$ cat src/rtl/pipe_pkg.sv
// Shared definitions for the IF/ID pipeline register: FSM state encodings
// and the default data width / bubble instruction word.
package pipe_pkg;

  localparam int          PIPE_WIDTH    = 32;
  localparam logic [31:0] PIPE_NOP_INST = 32'h0000_0000;  // sll $0,$0,0

  typedef enum logic [1:0] {
    ST_EMPTY = 2'd0,
    ST_RUN   = 2'd1,
    ST_HOLD  = 2'd2
  } pipe_state_e;

endpackage : pipe_pkg

$ cat src/rtl/sat_counter.sv
// Unsigned event counter with enable that sticks at all-ones instead of
// wrapping; cleared asynchronously by an active-low reset.
module sat_counter #(
  parameter int W = 32
) (
  input  logic         clk,
  input  logic         rst_n,
  input  logic         en_i,
  output logic [W-1:0] count_o
);

  logic [W-1:0] cnt_q, cnt_d;

  always_comb begin
    cnt_d = cnt_q;
    if (en_i && (cnt_q != {W{1'b1}})) begin
      cnt_d = cnt_q + W'(1);
    end
  end

  always_ff @(posedge clk or negedge rst_n) begin
    if (!rst_n) begin
      cnt_q <= '0;
    end else begin
      cnt_q <= cnt_d;
    end
  end

  assign count_o = cnt_q;

endmodule : sat_counter

$ cat src/rtl/if_id_pipe_reg.sv
// IF/ID pipeline register: captures PC+4 and the fetched instruction each
// cycle, with stall (hold), flush (bubble) and fetch-side event counters.
module if_id_pipe_reg
  import pipe_pkg::*;
#(
  parameter int               WIDTH    = PIPE_WIDTH,
  parameter logic [WIDTH-1:0] NOP_INST = WIDTH'(PIPE_NOP_INST),
  parameter int               CNT_W    = 32
) (
  input  logic             clk,
  input  logic             reset,
  input  logic             hazard,
  input  logic             flush,
  input  logic [WIDTH-1:0] PCIn,
  input  logic [WIDTH-1:0] instIn,
  output logic [WIDTH-1:0] PCOut,
  output logic [WIDTH-1:0] instOut,
  output logic             validOut,
  output logic [1:0]       state,
  output logic [CNT_W-1:0] cntFetched,
  output logic [CNT_W-1:0] cntFlushed,
  output logic [CNT_W-1:0] cntStalled
);

  pipe_state_e      state_q, state_d;
  logic [WIDTH-1:0] pc_q, pc_d;
  logic [WIDTH-1:0] inst_q, inst_d;
  logic             valid_q, valid_d;
  logic             state_legal;
  logic             inc_fetched, inc_flushed, inc_stalled;

  always_comb begin
    case (state_q)
      ST_EMPTY, ST_RUN, ST_HOLD: state_legal = 1'b1;
      default:                   state_legal = 1'b0;
    endcase
  end

  // NOTE: every signal driven here gets a default first, so no path through
  // the if/else chain can leave one unassigned and infer a latch.
  always_comb begin
    state_d     = state_q;
    pc_d        = pc_q;
    inst_d      = inst_q;
    valid_d     = valid_q;
    inc_fetched = 1'b0;
    inc_flushed = 1'b0;
    inc_stalled = 1'b0;

    if (flush) begin
      pc_d        = '0;
      inst_d      = NOP_INST;
      valid_d     = 1'b0;
      state_d     = ST_EMPTY;
      // Count only when something real was squashed: the held instruction
      // or the one that would have been captured this edge.
      inc_flushed = valid_q | ~hazard;
    end else if (!state_legal) begin
      pc_d    = '0;
      inst_d  = NOP_INST;
      valid_d = 1'b0;
      state_d = ST_EMPTY;
    end else if (hazard) begin
      inc_stalled = 1'b1;
      state_d     = (state_q == ST_EMPTY) ? ST_EMPTY : ST_HOLD;
    end else begin
      pc_d        = PCIn;
      inst_d      = instIn;
      valid_d     = 1'b1;
      state_d     = ST_RUN;
      inc_fetched = 1'b1;
    end
  end

  // NOTE: sequential state uses non-blocking assignments so every register
  // samples the pre-edge values regardless of statement order.
  always_ff @(posedge clk or negedge reset) begin
    if (!reset) begin
      state_q <= ST_EMPTY;
      pc_q    <= '0;
      inst_q  <= NOP_INST;
      valid_q <= 1'b0;
    end else begin
      state_q <= state_d;
      pc_q    <= pc_d;
      inst_q  <= inst_d;
      valid_q <= valid_d;
    end
  end

  assign PCOut    = pc_q;
  assign instOut  = inst_q;
  assign validOut = valid_q;
  assign state    = state_q;

  sat_counter #(.W(CNT_W)) u_cnt_fetched (
    .clk     (clk),
    .rst_n   (reset),
    .en_i    (inc_fetched),
    .count_o (cntFetched)
  );

  sat_counter #(.W(CNT_W)) u_cnt_flushed (
    .clk     (clk),
    .rst_n   (reset),
    .en_i    (inc_flushed),
    .count_o (cntFlushed)
  );

  sat_counter #(.W(CNT_W)) u_cnt_stalled (
    .clk     (clk),
    .rst_n   (reset),
    .en_i    (inc_stalled),
    .count_o (cntStalled)
  );

endmodule : if_id_pipe_reg

$ cat config.mk
export PLATFORM = asap7
export DESIGN_NAME = if_id_pipe_reg
export DESIGN_NICKNAME = d
export VERILOG_FILES = /design/src/rtl/pipe_pkg.sv /design/src/rtl/sat_counter.sv /design/src/rtl/if_id_pipe_reg.sv
export SDC_FILE = /design/constraint.sdc
export NUM_CORES = 1
export LEC_CHECK = 0
export ABC_CLOCK_PERIOD_IN_PS = 307
export BUFFER_PORTS_ARGS = -buffer_cell BUFx4_ASAP7_75t_R
export CORE_MARGIN = 3
export CORE_UTILIZATION = 49
export CORNER = BC
export CTS_BUF_LIST = BUFx8_ASAP7_75t_R BUFx16f_ASAP7_75t_R
export DETAILED_ROUTE_END_ITERATION = 8
export PLACE_DENSITY = 0.76
export SYNTH_ARGS = -nofsm -noshare
export SYNTH_HDL_FRONTEND = slang
export SYNTH_SLANG_ARGS = --single-unit
$ cat constraint.sdc
# times in ps, capacitances in fF
create_clock -name clk -period 307 [get_ports clk]
set_input_delay 61.4 -clock clk [delete_from_list [all_inputs] [get_ports clk]]
set_output_delay 61.4 -clock clk [all_outputs]
set_load 5 [all_outputs]
# Word-level counts from Yosys, hierarchy flattened
# Index checks and enable logic that the tools add are counted.
word_totals:
  elab_cells: 44
  out_inout_bits: 163
  regBits: 163
classes:
  add_sub_neg: 3
  bitwise: 2
  n_mux: 21
  reduce_logical: 5
  n_eq_ne: 6
ops:
  columns: ["cell", "count"]
  rows:
  - ["2-to-1 mux 32 bit", 6]
  - ["adder 32 x 1 -> 32 bit, second input constant", 3]
  - ["inequality test 32 bit, second input constant", 3]
  - ["2-to-1 mux 1 bit", 11]
  - ["2-to-1 mux 2 bit", 4]
  - ["logical AND 1 bit", 3]
  - ["inequality test 3 bit, second input constant", 1]
  - ["OR reduction 3 bit", 1]
  - ["== test 2 x 1 -> 1 bit, second input constant", 1]
  - ["== test 2 bit, second input constant", 1]
  - ["logical NOT 2 bit", 1]
  - ["inverter 1 bit", 1]
  - ["OR 1 bit", 1]

# Depth between registers and ports, before layout
# Gate-level depths: netlist of run 1.
logic_depth:
  word_depth: 6
  depth_mapped: 8

# Hierarchy
# From an unflattened synthesis of run 1, not the netlist that was laid out.
hier_totals:
  cells_unflattened: 886
  hier_area_um2: 125.942
modules_own_cells:
  columns: ["mod", "instances", "cells_each", "area_per_inst_um2", "seq_area_each_um2"]
  rows:
  - ["sat_counter", 3, 177, 25.661, 12.131]
  - ["if_id_pipe_reg", 1, 355, 48.960, 25.398]

# Least setup slack after synthesis of run 1
# Ideal clock, no wire load.
synth_path:
  kind: "register to register"
  startpoint: "reg u_cnt_flushed.cnt_q[7] (netlist: u_cnt_flushed.count_o[7])"
  endpoint: "reg u_cnt_flushed.cnt_q[26] (netlist: u_cnt_flushed.count_o[26])"
  path_slack_ps: 41.4
  setup_time_ps: 14.6
  path_buffers: 1
  required_time_ps: 292.4
  period_less_slack_ps: 265.6
  stages_incl_launch_ff: 8
  arrival_ps: 250.9
  path_cell_list: "DFFASRHQNx1 OR4x1 OR5x1 OR5x1 OAI21x1 BUFx3 OR4x1 AND2x2"
synth_via:
  elab_chain_len: 2
synth_lines:
  columns: ["element", "line_no", "source"]
  rows:
  - ["start, declared", "sat_counter.sv:12", "logic [W-1:0] cnt_q, cnt_d;"]
  - ["start signal, assigned", "sat_counter.sv:25", "cnt_q <= cnt_d;"]
  - ["parallel branches: the longest is 2 deep, another holds adder 32 x 1 -> 32 bit", null, null]
# Several ways; the timed one is not identified.
# A chain may end at the register's enable or synchronous reset.

# Worst setup path in the final report of run 1
layout_path:
  startpoint: "reg u_cnt_flushed.cnt_q[8] (netlist: u_cnt_flushed.count_o[8])"
  endpoint: "reg u_cnt_flushed.cnt_q[11] (netlist: u_cnt_flushed.count_o[11])"
# Same word-level chain as after synthesis.

==> impl_metrics.yaml, run 1 <==
outcome:
  outcome: "completed"
cells_and_area:
  diodes: 0
  drive_gt1_share_pct: 33.1
  nets: 1174
  syn_to_final_growth_pct: 35.9
placed_design:
  gp_congestion: 0.548
  dp_hpwl_um: 2290
  pre_cts_ws_ps: 31.3
  io_buffers: 230
worst_setup_path:
  crit_path_frequent_cell: "OR5x1"
  timing.rr.end: "u_cnt_flushed.count_o[11]"
  worst-path-max-fanout: 12
  r2r_cells: 6
  crit_cells: 6
  crit_chain: "OR4x1, OR5x1, OR5x1, OAI21x1, OR3x1, XNOR2x2"
  worstSetupPathType: "reg -> reg"
  cp-start-kind: "flop"
  required_ps: 350
  critPathBufInv: 0
  cp_top_family: "simple AND/OR/NAND/NOR gates"
  ff2ff_setup_slack_ps: 25
  cp_data_arrival_time_ps: 325
  max_stage_delay_ps: 49
  crit_end: "u_cnt_flushed.count_o[11]"
  crit_slowest_cell: "DFFASRHQNx1"
  critical_path.endpoint_type: "flop"
  crit_start: "u_cnt_flushed.count_o[8]"
  r2r_start: "u_cnt_flushed.count_o[8]"
floorplan:
  io_pins: 231
  die_y_um: 21.0
  die_area_um2: 443
  start_util_pct: 50.7
  rows: 54
  fp.dieW_um: 21.0
  core_area_um2: 219
route:
  via_per_inst: 6.58
  drc_errors: 0
  drt_iter0_markers: 228
  antenna_left: 0
  routed_wl_um: 2820
  firstDrtPassIters: 4
  wl_per_cell_um: 2.30
  dr_total_vias: 8068
power:
  power_density_nw_per_um2: 15800
  total_power_w: 0.00239
  irDropWorstVdd_mv: 5.97
  p_leak_nw: 77.0
global_routing:
  grt_pass1_vias: 7269
  overflow: 0
  grt_usage_pct: 7.55
  grt_max_degree: 66
  grt_pass1_wl_um: 4160
timing:
  worstMarginPinSlew_ps: 120
  finalSetupViolCount: 0
  fin_setup_tns_ps: 0
  skew_ps: 6.25
  rsz0062_at_grt: "false"
  clock.fmax_mhz: 3540
  hold_viol: 0
  finalCritPeriodShare_pct: 92.0
  drv_slew: 0
  max_slew_margin_pct: 62.6
  finalWorstSetupSlack_ps: 24.6
  min_period_ps: 282
synth:
  synth_top_area_share_pct: 55.7
  yosys_warnings: 1
  synth_cell_types: 27
  ys_seq_elements: 163
  synth_area_um2: 111
  syn-instance-count: 704
  synth_area_leaders: "DFFASRHQNx1 (56%), AO22x1 (7.6%), XNOR2x2 (7.5%)"
  avgSynthCellArea_um2: 0.158
  yosysTopAreaCell: "DFFASRHQNx1"
  ys_seq_area_share_pct: 55.7
run:
  cap_violations: 0
cts:
  ctsHoldBuffers: 0
  clk_pin_slew_ps: 14
  cts_tree: "done"
  cts_buffers: 17
  clock-sinks: 163
  cts-root-buf: "BUFx8"
  htree_levels: 4
  cts_buffer_depth: 2
  post_cts.repair.setup_buffers: 0
  cts_resized: 0
  clk-insertion-delay-late_ps: 60
worst_hold_path:
  hold_class: "in -> async"
-- kinds of logic after synthesis --
kind of cell | synth area share [%]
DFF | 55.7
xor gates and xnor gates | 7.68
other | 0.0394
AOI/OAI and AO/OA | 12.6
buffers and inverters | 8.16
and+or+nand+nor | 15.8
-- Yosys cell counts --
library cell and instances:
XNOR2x2 52, AND4x1 1, DFFASRHQNx1 163, OAI21x1 19
OR3x1 45, AO31x2 1, BUFx2 16, AND2x2 22
BUFx6f 1, OR4x1 45, OA21x2 13, AO21x1 1
BUFx3 1, XNOR2x1 1, AND3x1 5, NOR3x1 5
TIEHIx1 1, AOI211x1 1, AOI21x1 11, NAND2x1 5
OR5x1 16, AND5x1 2, INVx1 175, OA22x2 2
NOR2x1 25, AO22x1 64, OR2x2 11
-- per-stage QoR --
step	hold slack [ps]	std cells	util, %	cell area (um^2)
after detailed placement	39.6	1195	65.9	144
final	16.4	1226	68.9	151
after global placement	39.2	1195	65.9	144
after CTS	18.3	1226	68.9	151
after floorplan	37.5	866	-	118
after global routing	17.0	1226	68.9	151
-- metal layers --
layer	GRT usage [%]	up-vias	routed length, um
M1	-	2949	-
M2	15.7	4372	961
M3	13.3	572	1200
M5	3.33	4	212
M6	0	2	0
M7	0	-	0
M4	5.16	169	449
-- power breakdown --
group	internal, W	switching [W]
logic	0.000318	0.000361
registers	0.000727	0.0000913
clock network	0.000533	0.000355
-- placed cells by master (no fill, tap or decap) --
master,n
DFFASRHQNx1,163
OR5x1,16
OAI21x1,19
INVx2,2
INVx5,4
AND4x1,1
INVx4,3
NOR3x1,5
BUFx8,2
AO22x1,64
AOI211x1,1
OR4x1,45
AND5x1,2
AOI21x1,11
AND3x1,5
NOR2x1,25
BUFx3,5
OA21x2,13
BUFx6f,4
TIEHIx1,163
OA22x2,2
OR3x1,45
XNOR2x2,52
NAND2x1,5
BUFx16f,16
INVx1,176
AO21x1,1
BUFx4,230
INVx3,3
AND2x2,22
AO31x2,1
XNOR2x1,1
OR2x2,11
-- worst register-to-register path, stage by stage, from the launching register on --
cell and delay [ps]:
DFFASRHQNx1 49, OR4x1 38, OR5x1 46, OR5x1 47
OAI21x1 40, OR3x1 25, XNOR2x2 22
-- state kept, by name (all words and copies together), names as in the netlist --
name and flops:
PCOut 32, instOut 32, state 2, u_cnt_fetched.count_o 32, u_cnt_flushed.count_o 32, u_cnt_stalled.count_o 32
validOut 1
-- area by class of cell --
class	instances	area [um^2]
Sequential cell	163	61.8
Fill cell	1132	68.1
Multi-Input combinational cell	347	40.0
Clock inverter	13	1.05
Timing Repair Buffer	239	24.5
Inverter	175	7.65
Clock buffer	18	5.48
Tie cell	163	7.13
Tap cell	108	3.15
-- worst min-delay path by stage --
stage,slack (ps),to,startpoint,cells past startpoint
finish,16,u_cnt_stalled.count_o[18],reset,1
CTS,18,instOut[11],instIn[11],2
global placement,39,u_cnt_flushed.count_o[31],u_cnt_flushed.count_o[31],1
detailed placement,40,u_cnt_flushed.count_o[31],u_cnt_flushed.count_o[31],1
floorplan,38,u_cnt_stalled.count_o[31],u_cnt_stalled.count_o[31],1
global route,17,u_cnt_stalled.count_o[18],reset,1
No activity file was read; power rests on OpenSTA's default activity.
==> run 2, diff against run 1 <==
Settings changed: CORE_ASPECT_RATIO set to 0.75, CORE_UTILIZATION 49 to 45, PLACE_DENSITY 0.76 to 0.71.
==> impl_metrics.yaml, run 2 (synthesis gave the netlist of run 1 again) <==
timing:
  hold_viol: 0
  rsz0062_at_grt: "false"
  holdWs_ps: 15.2
  finalWorstSetupSlack_ps: 24.6
  fin_setup_tns_ps: 0
  min_period_ps: 282
  skew_ps: 5.32
  clock.fmax_mhz: 3540
  drv_slew: 0
  max_slew_margin_pct: 47.7
  finalCritPeriodShare_pct: 92.0
  finalSetupViolCount: 0
  worstMarginPinSlew_ps: 167
worst_setup_path:
  crit_path_frequent_cell: "OR5x1"
  critPathBufInv: 0
  crit_end: "u_cnt_flushed.count_o[11]"
  crit_chain: "OR4x1, OR5x1, OR5x1, OAI21x1, OR3x1, XNOR2x2"
  max_stage_delay_ps: 48
  timing.rr.end: "u_cnt_flushed.count_o[11]"
  r2r_cells: 6
  critical_path.endpoint_type: "flop"
  cp_data_arrival_time_ps: 326
  crit_cells: 6
  worstSetupPathType: "reg -> reg"
  crit_slowest_cell: "DFFASRHQNx1"
  cp-start-kind: "flop"
  crit_start: "u_cnt_flushed.count_o[8]"
  cp_top_family: "simple AND/OR/NAND/NOR gates"
  required_ps: 350
  ff2ff_setup_slack_ps: 25
  r2r_start: "u_cnt_flushed.count_o[8]"
  worst-path-max-fanout: 12
route:
  via_per_inst: 6.67
  dr_total_vias: 8122
  antenna_left: 0
  wl_per_cell_um: 2.41
  wl_m4_um: 434
  routed_wl_um: 2940
  routed-wl-m3_um: 1220
  m2_length_um: 1050
  firstDrtPassIters: 4
  drc_errors: 0
  drt_iter0_markers: 193
global_routing:
  overflow: 0
  grt_usage_pct: 7.36
  grt_max_degree: 67
  grt_pass1_wl_um: 4360
  grt_pass1_vias: 7297
cts:
  post_cts.repair.setup_buffers: 0
  cts_buffer_depth: 2
  ctsHoldBuffers: 0
  clk_pin_slew_ps: 10
  clock-sinks: 163
  cts_tree: "done"
  clk-insertion-delay-late_ps: 60
  htree_levels: 4
  cts_buffers: 17
  cts_resized: 0
  cts-root-buf: "BUFx8"
run:
  cap_violations: 0
floorplan:
  rows: 49
  fp.dieW_um: 24.1
  die_y_um: 19.6
  die_area_um2: 473
  io_pins: 231
  start_util_pct: 46.3
  core_area_um2: 239
cells_and_area:
  finish.utilization_pct: 62.9
  diodes: 0
  layout_commonest_cell: "BUFx4"
  syn_to_final_growth_pct: 35.7
  nets: 1177
  mostFrequentLayoutCells: "BUFx4 (230), INVx1 (178), DFFASRHQNx1 (163), TIEHIx1 (163), AO22x1 (64)"
  drive_gt1_share_pct: 33.0
placed_design:
  io_buffers: 230
  gp_congestion: 0.548
  dp_hpwl_um: 2370
  pre_cts_ws_ps: 31.3
power:
  irDropWorstVdd_mv: 6.84
  p_leak_nw: 76.9
  power_density_nw_per_um2: 15700
outcome:
  outcome: "completed"
worst_hold_path:
  hold_class: "in -> async"
[run 2: cell count changes in the layout (fill, tap and decap cells not counted), sizes merged]
cell,delta
BUF,+2
[run 2: area by class of cell]
type	instances	area [um^2]
clock buffer	17	5.31
clock inverter	13	0.889
fill	1278	88.9
inverter	175	7.65
multi-input combinational	347	40.0
sequential	163	61.8
tap	98	2.86
tie	163	7.13
timing repair buffer	242	24.8
[run 2: routing by layer]
| metal | up-vias | track usage (%) |
|---|---|---|
| M7 | - | 0 |
| M6 | 0 | 0 |
| M5 | 2 | 3.45 |
| M4 | 159 | 4.68 |
| M3 | 620 | 12.5 |
| M2 | 4387 | 16.0 |
| M1 | 2954 | - |
[run 2: worst min-delay path by stage]
stage | endpoint | slack (ps) | depth (start not counted) | start
2_1_floorplan | u_cnt_stalled.count_o[31] | 38 | 1 | u_cnt_stalled.count_o[31]
3_3_place_gp | u_cnt_stalled.count_o[31] | 41 | 1 | u_cnt_stalled.count_o[31]
3_5_place_dp | u_cnt_flushed.count_o[31] | 40 | 1 | u_cnt_flushed.count_o[31]
4_1_cts | instOut[6] | 18 | 2 | instIn[6]
5_1_grt | u_cnt_fetched.count_o[31] | 12 | 1 | reset
6_report | u_cnt_fetched.count_o[27] | 15 | 1 | reset
[run 2: through the flow]
step / std cells / cell area (um^2) / power [W]
2_1_floorplan: 866 / 118 / 0.00125
4_1_cts: 1218 / 150 / 0.00237
3_5_place_dp: 1188 / 144 / 0.00152
6_report: 1218 / 150 / 0.00236
5_1_grt: 1218 / 150 / 0.00243
3_3_place_gp: 1188 / 144 / 0.00151
[run 2: worst register-to-register path: cells and delay by family (launching register included)]
kind                      cells  stage delay [ps]
AOI/OAI and AO/OA             1               41
xor gates and xnor gates      1               22
DFF                           1               48
and+or+nand+nor               4              156
[run 2: report_power, final]
part / total [W] / leakage (nW) / switching, W / internal, W
Combinational: 0.000680 / 52.6 / 0.000361 / 0.000319
Clock: 0.000857 / 5.94 / 0.000344 / 0.000514
Sequential: 0.000819 / 18.4 / 0.0000916 / 0.000727
Total: 0.00236 / 76.9 / 0.000797 / 0.00156
